### config.mk
export PLATFORM = ihp-sg13g2
export DESIGN_NAME = operand_collector_flat
export DESIGN_NICKNAME = d
export VERILOG_FILES = /design/src/rtl/operand_collector_if.sv /design/src/rtl/operand_collector.sv /design/src/flat_wrapper.sv
export SDC_FILE = /design/constraint.sdc
export NUM_CORES = 1
export LEC_CHECK = 0
export ABC_AREA = 1
export BUFFER_PORTS_ARGS = -buffer_cell sg13g2_buf_2
export CAP_MARGIN = 15
export CORE_MARGIN = 30
export CORE_UTILIZATION = 40
export CTS_BUF_LIST = sg13g2_buf_4 sg13g2_buf_8
export DETAILED_ROUTE_END_ITERATION = 16
export PLACE_DENSITY = 0.63
export SYNTH_ARGS = -nofsm -noshare
export SYNTH_HDL_FRONTEND = slang
export SYNTH_SLANG_ARGS = --single-unit
### constraint.sdc
create_clock -name clk -period 2.9 [get_ports clk]
set_input_delay 0.145 -clock clk [delete_from_list [all_inputs] [get_ports clk]]
set_output_delay 0.145 -clock clk [all_outputs]
set_load 0.02 [all_outputs]
### src/rtl/operand_collector_if.sv
// Handshake bundle between an operand source, the operand collector and the
// m-operand fast adder that consumes the packed group.
interface operand_collector_if #(
    parameter int m = 5,
    parameter int n = 64
);
    localparam int CW = $clog2(m + 1);

    // Upstream beat channel
    logic            in_valid;
    logic            in_ready;
    logic [n-1:0]    in_data;
    logic            in_last;
    logic            in_c;

    // Downstream packed-group channel
    logic            out_valid;
    logic            out_ready;
    logic [m*n-1:0]  x;
    logic            c;
    logic [CW-1:0]   count;

    // Operand source and adder side
    modport master (
        output in_valid, in_data, in_last, in_c, out_ready,
        input  in_ready, out_valid, x, c, count
    );

    // Collector side
    modport slave (
        input  in_valid, in_data, in_last, in_c, out_ready,
        output in_ready, out_valid, x, c, count
    );
endinterface

### src/rtl/operand_collector.sv
// Serial-to-parallel operand buffer: packs up to m n-bit beats into the flat
// m*n-bit bus of the fast adder and holds the group until it is taken.
module operand_collector #(
    parameter int m = 5,
    parameter int n = 64
) (
    input  logic                 clk,
    input  logic                 rst,
    operand_collector_if.slave   bus
);
    localparam int CW = $clog2(m + 1);

    typedef enum logic {
        FILL = 1'b0,
        HOLD = 1'b1
    } state_t;

    state_t          r_state;
    logic            r_out_valid;
    logic            r_c;
    logic [CW-1:0]   r_count;
    logic [n-1:0]    r_slot [m];

    logic            w_in_ready;
    logic            w_accept;
    logic            w_close;
    logic [m*n-1:0]  w_x;

    assign w_in_ready = ~r_out_valid;
    assign w_accept   = bus.in_valid & w_in_ready;
    // The m-th beat closes the group whether or not in_last is set.
    assign w_close    = (r_count == CW'(m - 1)) | bus.in_last;

    // NOTE: every variable assigned in always_comb gets a default first so no
    // path leaves it unassigned; a missed path would infer a latch.
    always_comb begin
        w_x = '0;
        for (int k = 0; k < m; k++) begin
            w_x[k*n +: n] = r_slot[k];
        end
    end

    // NOTE: sequential state uses non-blocking assignments only, so every
    // right-hand side below sees the pre-edge value regardless of order.
    always_ff @(posedge clk) begin
        if (rst) begin
            r_state     <= FILL;
            r_out_valid <= 1'b0;
            r_c         <= 1'b0;
            r_count     <= '0;
            // NOTE: the slot storage is reset, not just the count, because
            // slots a short group never writes must read back as zero padding.
            for (int k = 0; k < m; k++) begin
                r_slot[k] <= '0;
            end
        end else begin
            case (r_state)
                FILL: begin
                    if (w_accept) begin
                        for (int k = 0; k < m; k++) begin
                            if (r_count == CW'(k)) begin
                                r_slot[k] <= bus.in_data;
                            end
                        end
                        r_count <= r_count + CW'(1);
                        if (w_close) begin
                            r_c         <= bus.in_c;
                            r_out_valid <= 1'b1;
                            r_state     <= HOLD;
                        end
                    end
                end
                HOLD: begin
                    // Release wipes the group so the next fill starts zero-padded.
                    if (bus.out_ready) begin
                        for (int k = 0; k < m; k++) begin
                            r_slot[k] <= '0;
                        end
                        r_count     <= '0;
                        r_c         <= 1'b0;
                        r_out_valid <= 1'b0;
                        r_state     <= FILL;
                    end
                end
                default: begin
                    r_state     <= FILL;
                    r_out_valid <= 1'b0;
                end
            endcase
        end
    end

    assign bus.in_ready  = w_in_ready;
    assign bus.out_valid = r_out_valid;
    assign bus.x         = w_x;
    assign bus.c         = r_c;
    assign bus.count     = r_count;

endmodule

### src/flat_wrapper.sv
// flat-port wrapper written by rule: the top's interface ports become plain ports
module operand_collector_flat 
#(
    parameter int m = 5,
    parameter int n = 64
)
  (clk, rst, bus_in_valid, bus_in_data, bus_in_last, bus_in_c, bus_out_ready, bus_in_ready, bus_out_valid, bus_x, bus_c, bus_count);
  operand_collector_if #(.m(m), .n(n)) bus_i ();
  input  logic clk;
  input  logic rst;
  input wire logic [$bits(bus_i.in_valid)-1:0] bus_in_valid;
  input wire logic [$bits(bus_i.in_data)-1:0] bus_in_data;
  input wire logic [$bits(bus_i.in_last)-1:0] bus_in_last;
  input wire logic [$bits(bus_i.in_c)-1:0] bus_in_c;
  input wire logic [$bits(bus_i.out_ready)-1:0] bus_out_ready;
  output wire logic [$bits(bus_i.in_ready)-1:0] bus_in_ready;
  output wire logic [$bits(bus_i.out_valid)-1:0] bus_out_valid;
  output wire logic [$bits(bus_i.x)-1:0] bus_x;
  output wire logic [$bits(bus_i.c)-1:0] bus_c;
  output wire logic [$bits(bus_i.count)-1:0] bus_count;
  assign bus_i.in_valid = bus_in_valid;
  assign bus_i.in_data = bus_in_data;
  assign bus_i.in_last = bus_in_last;
  assign bus_i.in_c = bus_in_c;
  assign bus_i.out_ready = bus_out_ready;
  assign bus_in_ready = bus_i.in_ready;
  assign bus_out_valid = bus_i.out_valid;
  assign bus_x = bus_i.x;
  assign bus_c = bus_i.c;
  assign bus_count = bus_i.count;
  operand_collector #(.m(m), .n(n)) u_core (.clk(clk), .rst(rst), .bus(bus_i));
endmodule
==> results of run 1 <==
==> critical path, stage by stage <==
cell and delay (ns):
dlygate4sd3_1 0.38, buf_2 0.11, inv_4 0.05, nand3_1 0.14
a21oi_2 0.30, buf_1 0.37, buf_1 0.30, nand2_2 0.24
a21oi_2 0.10
==> per-stage QoR <==
step | cell area (um^2) | utilization (%) | cells | setup slack, ns
finish | 32200 | 51.1 | 1985 | 0.928
detailed placement | 30800 | 48.9 | 1926 | 1.00
global route | 32200 | 51.1 | 1985 | 0.780
global placement | 30800 | 48.9 | 1926 | 1.06
floorplan | 28000 | - | 1494 | 1.87
CTS | 32200 | 51.1 | 1985 | 0.907
==> power by group <==
group,switching [mW],internal (mW)
Sequential,0.187,6.65
Clock,1.15,1.45
Combinational,0.987,0.508
Total,2.33,8.60
==> cell usage after synthesis, types with 2 or more instances <==
cell,count
buf_1,6
nor3_1,65
a21oi_2,277
nand2b_1,3
inv_1,5
nand3_1,3
nand2_1,15
dfrbpq_1,326
buf_8,35
nand2_2,69
a21oi_1,50
inv_2,2
o21ai_1,3
buf_4,23
buf_16,7
buf_2,13
nor2_1,262
==> metal layers <==
metal   part of all wire (%)  up-vias  wire length (um)
Metal5                     0        -                 0
Metal4                   2.1        0              1380
Metal3                    43      151             28000
Metal2                    55     4899             35500
Metal1                     -     5496                 -
==> worst paths after layout <==
kind	startpoint	endpoint	slack [ns]
min reg2reg	u_core.r_slot[0][147]$_DFFE_PP_	u_core.r_slot[0][147]$_DFFE_PP_	0.30
min	bus_in_data[63]	u_core.r_slot[0][127]$_DFFE_PP_	0.07
max	rst	u_core.r_slot[0][10]$_DFFE_PP_	0.93
max reg2reg	u_core.r_state$_SDFF_PP0_	u_core.r_slot[0][10]$_DFFE_PP_	1.05
==> cell families (layout without fill, tap and decap cells) <==
family	count (synthesis)	count (layout)	share of synthesized area [%]
AND/OR/NAND/NOR	419	419	13.4
AO/OA/AOI/OAI	331	331	17.6
flip-flops	326	326	62.4
buffers and inverters	92	583	6.60
other	1	326	0.0283
==> area by class of cell <==
cell class              count  area, um^2  share of cell area, %
tie cells                 326        2370                   7.36
clock inverters             1        7.26                 0.0226
multi-input cells         750        7940                   24.7
clock buffers              57        1340                   4.18
inverters                   8        52.6                  0.164
flip-flops and latches    326       16000                   49.7
repair buffers            517        4490                   13.9
==> state kept, by name, indices dropped and copies added, names as in the netlist <==
signal,count
u_core.bus.c,1
u_core.bus.count,3
u_core.bus.out_valid,1
u_core.r_slot,320
u_core.r_state,1
==> cells in the final DEF, fill, tap and decap left out, drive strengths merged <==
master       instances
a21o                 1
a21oi              327
buf                573
dfrbpq             326
dlygate4sd3          1
inv                  9
nand2               84
nand2b               3
nand3                3
nor2               263
nor2b                1
nor3                65
o21ai                3
tiehi              326
==> run metrics, run 1 <==
root buffer cell buf_8; Clk Latency, worst-skew pair 0.30 ns; Hold Crit Class in2reg; largest net degree at the start of global routing 9; Initial DRT Pass Iterations 5; area leader, netlist dfrbpq_1; GRT Max-Usage Layer Metal2; Netlist Area Pre-Place 25,600 um^2; Bufs on Longest Clock Path 3; critical path arrival 2.14 ns; HPWL Detailed 53.2 mm; layout cell share with drive strength beyond 1 40.7%; Hold Path Depth 3; DRT antenna net count 0; Least-Margin Pin Slew 0.574 ns; Worst R2R Path Depth 7; Worst Skew 0.0109 ns; post-CTS resize count 0; vias in the first global route 11,100; Max Freq 507 MHz; RSZ-0062 raised after global routing false; Metal3 Resource Use GR 13.1%; core area 63,000 um^2; Pins Over Slew Limit 0; Final period util 68.0%; total power 10.9 mW; Remaining DRCs 0; Unique masters post-synth 22; # fillers 3,570; Setup Viol. Count Final 0; Pwr Density 340 nW/um^2; area grow syn2layout 25.6%; Area contributors post-synth dfrbpq_1 (62%), a21oi_2 (16%), nor2_1 (7.4%); startpoint type of the worst setup path input pin; final WL 64.8 mm; outcome completed; Slew HR 77.1%; Avg WL per Cell 32.7 um; Avg Inst Size Synth 21.9 um^2; Critical Path RT 3.07 ns; Clock Pin Slew Worst Setup and Hold Paths 0.03 ns; Rows 66; number of max-cap violations 0; CTS tree done; IO Count 396; PortBufs 395; Initial DRC Count 523; Synth Instances 1,169; Die Span Y 313 um; worst vdd ir 5.26 mV; Static Leak 2120 nW; cts hold-fix bufs 1; area share of the largest cell type after synthesis 62.4%; GPL Wtd Cong 0.576; H-tree depth 3; critical path class in2reg; die area 98,000 um^2; via count 10,500; gr ovfl total 0; final setup TNS 0 ns; crit path capture type flop; ys flop type dfrbpq_1; worst hold margin 0.0719 ns; initial antenna violation count 0; final hold violations 0; fraction of the yosys area taken by sequential cells 62.4%; Num CTS Buffers 50; initial core utilization 40.7%; Synth Register Bits 326; shortest period the worst path allows 1.97 ns; Synth Warn # 1; Tap Cells 0; Sink Count 326; Post CTS Setup Buffer Count 0; Die X 313 um; Nets 2,049; antenna cells 0; DR vias/cell 5.31; crit-path max FO 8; GR Util Metal4 0.178%; Metal2 usage in global routing 21.1%; first-pass GRT wire length 91.4 mm; GRT Overall Usage 8.39%; max-fanout violation count 0
Note: power is estimated with default switching activity, not from simulation.
==> run 2: changes to the inputs <==
--- a/config.mk
+++ b/config.mk
@@ -12,7 +12,7 @@
 export CORE_UTILIZATION = 40
 export CTS_BUF_LIST = sg13g2_buf_4 sg13g2_buf_8
 export DETAILED_ROUTE_END_ITERATION = 16
-export PLACE_DENSITY = 0.63
+export PLACE_DENSITY = 0.66
 export SYNTH_ARGS = -nofsm -noshare
 export SYNTH_HDL_FRONTEND = slang
 export SYNTH_SLANG_ARGS = --single-unit
==> constraint.sdc (replaced) <==
create_clock -name clk -period 1.6 [get_ports clk]
set_input_delay 0.08 -clock clk [delete_from_list [all_inputs] [get_ports clk]]
set_output_delay 0.08 -clock clk [all_outputs]
set_load 0.02 [all_outputs]
==> run metrics, run 2 (synthesis gave the netlist of run 1 again) <==
outcome completed (unchanged); worst hold margin 0.0280 ns (was 0.0719 ns); HPWL Detailed 53.0 mm (was 53.2 mm); Die Span Y 313 um (unchanged); layout cell share with drive strength beyond 1 41.8% (was 40.7%); Worst Setup Slack post-DPL 0.137 ns (was 1.00 ns); Net Sw Frac 21.1% (was 21.3%); final WL 64.4 mm (was 64.8 mm); Initial DRC Count 496 (was 523); most common cell after layout, fill and taps aside buf_2 (unchanged); final setup TNS 0 ns (unchanged); crit path capture type flop (unchanged); Slew HR 88.6% (was 77.1%); GPL Wtd Cong 0.580 (was 0.576); Clk Latency, worst-skew pair 0.29 ns (was 0.30 ns); DRT antenna net count 0 (unchanged); Worst Skew 0.0111 ns (was 0.0109 ns); Clock Pin Slew Worst Setup and Hold Paths 0.03 ns (about the same); Setup Viol. Count Final 0 (unchanged); Die X 313 um (unchanged); most frequent cells in the layout buf_2 (419), dfrbpq_1 (326), tiehi (326) (was buf_2 (399), dfrbpq_1 (326), tiehi (326)); Remaining DRCs 0 (unchanged); RSZ-0062 raised after global routing false (unchanged); gr ovfl total 0 (unchanged); Psw 4.18 mW (was 2.33 mW); Sink Count 326 (unchanged); Initial DRT Pass Iterations 6 (was 5); Pwr Density 606 nW/um^2 (was 340 nW/um^2); PortBufs 395 (unchanged); Static Leak 2100 nW (was 2120 nW); fin area 32,700 um^2 (was 32,200 um^2); Int Power 15.7 mW (was 8.60 mW); Critical Path RT 1.76 ns (was 3.07 ns); fin util 52.0% (was 51.1%); power share of the combinational group 14.1% (was 13.7%); DR vias/cell 5.28 (was 5.31); H-tree depth 3 (unchanged); Avg WL per Cell 32.0 um (was 32.7 um); first-pass GRT wire length 90.4 mm (was 91.4 mm); IO Count 396 (unchanged); Nets 2,079 (was 2,049); Register Area 16,000 um^2 (unchanged); root buffer cell buf_8 (unchanged); Pins Over Slew Limit 0 (unchanged); Rows 66 (unchanged); clock power share 23.5% (was 23.8%); via count 10,700 (was 10,500); Hold Crit Class in2reg (unchanged); Flop pwr share 62.4% (was 62.5%); shortest period the worst path allows 1.45 ns; final setup margin 0.154 ns (was 0.928 ns); initial core utilization 40.7% (unchanged); placed cells 1,939 (was 1,926); initial antenna violation count 0 (unchanged); GR Util Metal4 0% (was 0.178%); # fillers 3,515 (was 3,570); GRT Max-Usage Layer Metal2 (unchanged); number of max-cap violations 0 (unchanged); Post-DP Area 31,100 um^2 (was 30,800 um^2); Bufs on Longest Clock Path 3 (unchanged); Tap Cells 0 (unchanged); core area 63,000 um^2 (unchanged); Metal3 Resource Use GR 13.3% (was 13.1%); CTS tree done (unchanged); largest net degree at the start of global routing 9 (unchanged); crit-path max FO 8 (unchanged); Max Freq 692 MHz; vias in the first global route 11,000 (was 11,100); Num CTS Buffers 50 (unchanged); Largest Register u_core.r_slot (unchanged); critical path arrival 1.61 ns (was 2.14 ns); worst vdd ir 7.11 mV (was 5.26 mV); final hold violations 0 (unchanged); max reg flops 320 (unchanged); die area 98,000 um^2 (unchanged); Final period util 90.4%; GRT Overall Usage 8.27% (was 8.39%); Non-Filler Instances 2,016 (was 1,985); max-fanout violation count 0 (unchanged); Least-Margin Pin Slew 0.285 ns (was 0.574 ns); Post CTS Setup Buffer Count 0 (unchanged); critical path class in2reg (unchanged); Metal2 usage in global routing 20.5% (was 21.1%); startpoint type of the worst setup path input pin (unchanged); area grow syn2layout 27.9% (was 25.6%); antenna cells 0 (unchanged); multi-input logic area 7940 um^2 (unchanged); total power 19.8 mW (was 10.9 mW)
[run 2: cell type report]
cell class,count,area share [%]
Inverter,8,0.161
Clock inverter,2,0.0332
Tie cell,326,7.22
Sequential cell,326,48.8
Multi-Input combinational cell,750,24.2
Timing Repair Buffer,547,15.5
Clock buffer,57,4.11
[run 2: power groups by stage]
stage	registers (mW)	logic, mW	clock network (mW)
2_1_floorplan	12.9	1.17	0
3_3_place_gp	12.5	2.78	0
3_5_place_dp	12.5	2.80	0
4_1_cts	12.4	2.83	4.76
5_1_grt	12.4	3.04	5.02
6_report	12.4	2.79	4.67
[run 2: final timing paths]
kind | start | end | slack, ns | cells after the start
worst min-delay path | bus_in_data[22] | u_core.r_slot[0][278]$_DFFE_PP_ | 0.03 | 3
worst max-delay path | rst | u_core.r_slot[0][120]$_DFFE_PP_ | 0.15 | 11
worst max register to register | u_core.bus.count[0]$_SDFFE_PP0P_ | u_core.r_slot[0][246]$_DFFE_PP_ | 0.17 | 8
worst min register to register | u_core.r_slot[0][83]$_DFFE_PP_ | u_core.r_slot[0][83]$_DFFE_PP_ | 0.30 | 2
[run 2: timing repair]
item,4_1_cts,5_1_grt
gates resized for setup,0,0
hold endpoints to repair,29,10
hold buffers,13,5
[run 2: worst max-delay path, cell delays in order]
cell	delay (ns)
dlygate4sd3_1	0.38
buf_2	0.11
inv_4	0.05
nand2b_1	0.09
nor2_1	0.08
nand2_1	0.07
nand2_2	0.13
buf_1	0.23
buf_1	0.25
nor2_1	0.09
a21oi_2	0.06
[run 2: layer usage]
layer | wire length [um] | part of all wire (%)
Metal2 | 34400 | 53
Metal3 | 28700 | 45
Metal4 | 1360 | 2.1
Metal5 | 0 | 0
==> run 3: changes to the inputs <==
--- a/config.mk
+++ b/config.mk
@@ -12,7 +12,7 @@
 export CORE_UTILIZATION = 40
 export CTS_BUF_LIST = sg13g2_buf_4 sg13g2_buf_8
 export DETAILED_ROUTE_END_ITERATION = 16
-export PLACE_DENSITY = 0.66
+export PLACE_DENSITY = 0.67
 export SYNTH_ARGS = -nofsm -noshare
 export SYNTH_HDL_FRONTEND = slang
 export SYNTH_SLANG_ARGS = --single-unit
==> run metrics, run 3 (synthesis gave the netlist of run 1 again) <==
most common cell after layout, fill and taps aside buf_2 (unchanged); CTS tree done (unchanged); layout cell share with drive strength beyond 1 41.1% (was 41.8%); number of max-cap violations 0 (unchanged); Hold Crit Class in2reg (unchanged); final WL 66.1 mm (was 64.4 mm); fin area 33,000 um^2 (was 32,700 um^2); GRT Overall Usage 8.58% (was 8.27%); Initial DRT Pass Iterations 4 (was 6); Max Freq 691 MHz (was 692 MHz); Nets 2,099 (was 2,079); Sink Count 326 (unchanged); Post-DP Area 31,100 um^2 (about the same); area grow syn2layout 28.9% (was 27.9%); initial antenna violation count 0 (unchanged); placed cells 1,945 (was 1,939); antenna cells 0 (unchanged); GPL Wtd Cong 0.569 (was 0.580); gr ovfl total 0 (unchanged); max-fanout violation count 0 (unchanged); CP startpoint rst (unchanged); Largest Register u_core.r_slot (unchanged); Tap Cells 0 (unchanged); vias in the first global route 11,300 (was 11,000); PortBufs 395 (unchanged); startpoint type of the worst setup path input pin (unchanged); DRT Metal2 WL 37.2 mm (was 34.4 mm); first-pass GRT wire length 93.3 mm (was 90.4 mm); outcome completed (unchanged); via count 10,800 (was 10,700); Clk Latency, worst-skew pair 0.29 ns (about the same); Die X 313 um (unchanged); worst vdd ir 17.1 mV (was 7.11 mV); critical path arrival 1.62 ns (was 1.61 ns); IO Count 396 (unchanged); Initial DRC Count 558 (was 496); Remaining DRCs 0 (unchanged); Slew HR 88.8% (was 88.6%); crit-path max FO 8 (unchanged); DR WL Metal3 27.8 mm (was 28.7 mm); shortest period the worst path allows 1.45 ns (about the same); HPWL Detailed 53.7 mm (was 53.0 mm); Pins Over Slew Limit 0 (unchanged); Hold Crit Start bus_in_data[60] (was bus_in_data[22]); fin util 52.4% (was 52.0%); core area 63,000 um^2 (unchanged); Avg WL per Cell 32.5 um (was 32.0 um); Bufs on Longest Clock Path 3 (unchanged); Critical Path RT 1.77 ns (was 1.76 ns); Num CTS Buffers 50 (unchanged); DRT antenna net count 0 (unchanged); most frequent cells in the layout buf_2 (414), dfrbpq_1 (326), tiehi (326) (was buf_2 (419), dfrbpq_1 (326), tiehi (326)); H-tree depth 3 (unchanged); DR vias/cell 5.28 (about the same); Rows 66 (unchanged); Final period util 90.4% (about the same); Clock Pin Slew Worst Setup and Hold Paths 0.03 ns (about the same); Worst Skew 0.00694 ns (was 0.0111 ns); root buffer cell buf_8 (unchanged); RSZ-0062 raised after global routing false (unchanged); WL Metal4 1.07 mm (was 1.36 mm); final hold violations 0 (unchanged); Pwr Density 605 nW/um^2 (was 606 nW/um^2); critical path class in2reg (unchanged); crit path capture type flop (unchanged); initial core utilization 40.7% (unchanged); Setup Viol. Count Final 0 (unchanged); Non-Filler Instances 2,036 (was 2,016); final setup TNS 0 ns (unchanged); die area 98,000 um^2 (unchanged); Post CTS Setup Buffer Count 0 (unchanged); Least-Margin Pin Slew 0.281 ns (was 0.285 ns); RR Startpoint u_core.bus.count[0]$_SDFFE_PP0P_ (unchanged); Static Leak 2080 nW (was 2100 nW); largest net degree at the start of global routing 9 (unchanged); max reg flops 320 (unchanged); post-CTS resize count 0 (unchanged); Die Span Y 313 um (unchanged)
-- run 3: layout make-up --
class | count | area (um^2)
Clock inverter | 2 | 10.9
Timing Repair Buffer | 567 | 5330
Fill cell | 3512 | 30000
Sequential cell | 326 | 16000
Multi-Input combinational cell | 750 | 7940
Tie cell | 326 | 2370
Clock buffer | 57 | 1340
Inverter | 8 | 52.6
-- run 3: critical path: stages --
cell and delay [ns]:
dlygate4sd3_1 0.39, buf_2 0.11, inv_4 0.05, nand3_1 0.14, nor2_1 0.21, buf_1 0.24, buf_1 0.22, nor3_1 0.09
a21oi_2 0.07
-- run 3: final timing paths --
path | to | slack, ns | cells after the start
max | u_core.r_slot[0][289]$_DFFE_PP_ | 0.15 | 9
min | u_core.r_slot[0][124]$_DFFE_PP_ | 0.03 | 3
max reg2reg | u_core.r_slot[0][289]$_DFFE_PP_ | 0.18 | 7
min reg2reg | u_core.r_slot[0][150]$_DFFE_PP_ | 0.30 | 2
-- run 3: per-layer routing --
layer   track usage (%)  vias up  share of wire, %
Metal5                0        -                 0
Metal4           0.0565        0               1.6
Metal3             13.1      129                42
Metal2             22.1     5035                56
Metal1                -     5588                 -
-- run 3: through the flow --
stage | setup WS, ns | power [mW] | hold slack (ns)
3_3_place_gp | 0.211 | 15.2 | 0.247
2_1_floorplan | 0.573 | 14.1 | 0.133
5_1_grt | 0.0282 | 20.6 | 0.0000432
6_report | 0.153 | 20.0 | 0.0311
3_5_place_dp | 0.193 | 15.3 | 0.251
4_1_cts | 0.170 | 20.1 | 0.000788
-- run 3: power by group --
group | total (mW) | internal (mW) | switching [mW]
logic | 2.85 | 1.01 | 1.84
registers | 12.4 | 12.0 | 0.331
clock network | 4.73 | 2.62 | 2.11
-- run 3: timing repair --
item                       in CTS  in global routing
setup endpoints to repair       0                  0
hold endpoints to repair       75                 16
hold buffers                   25                  7
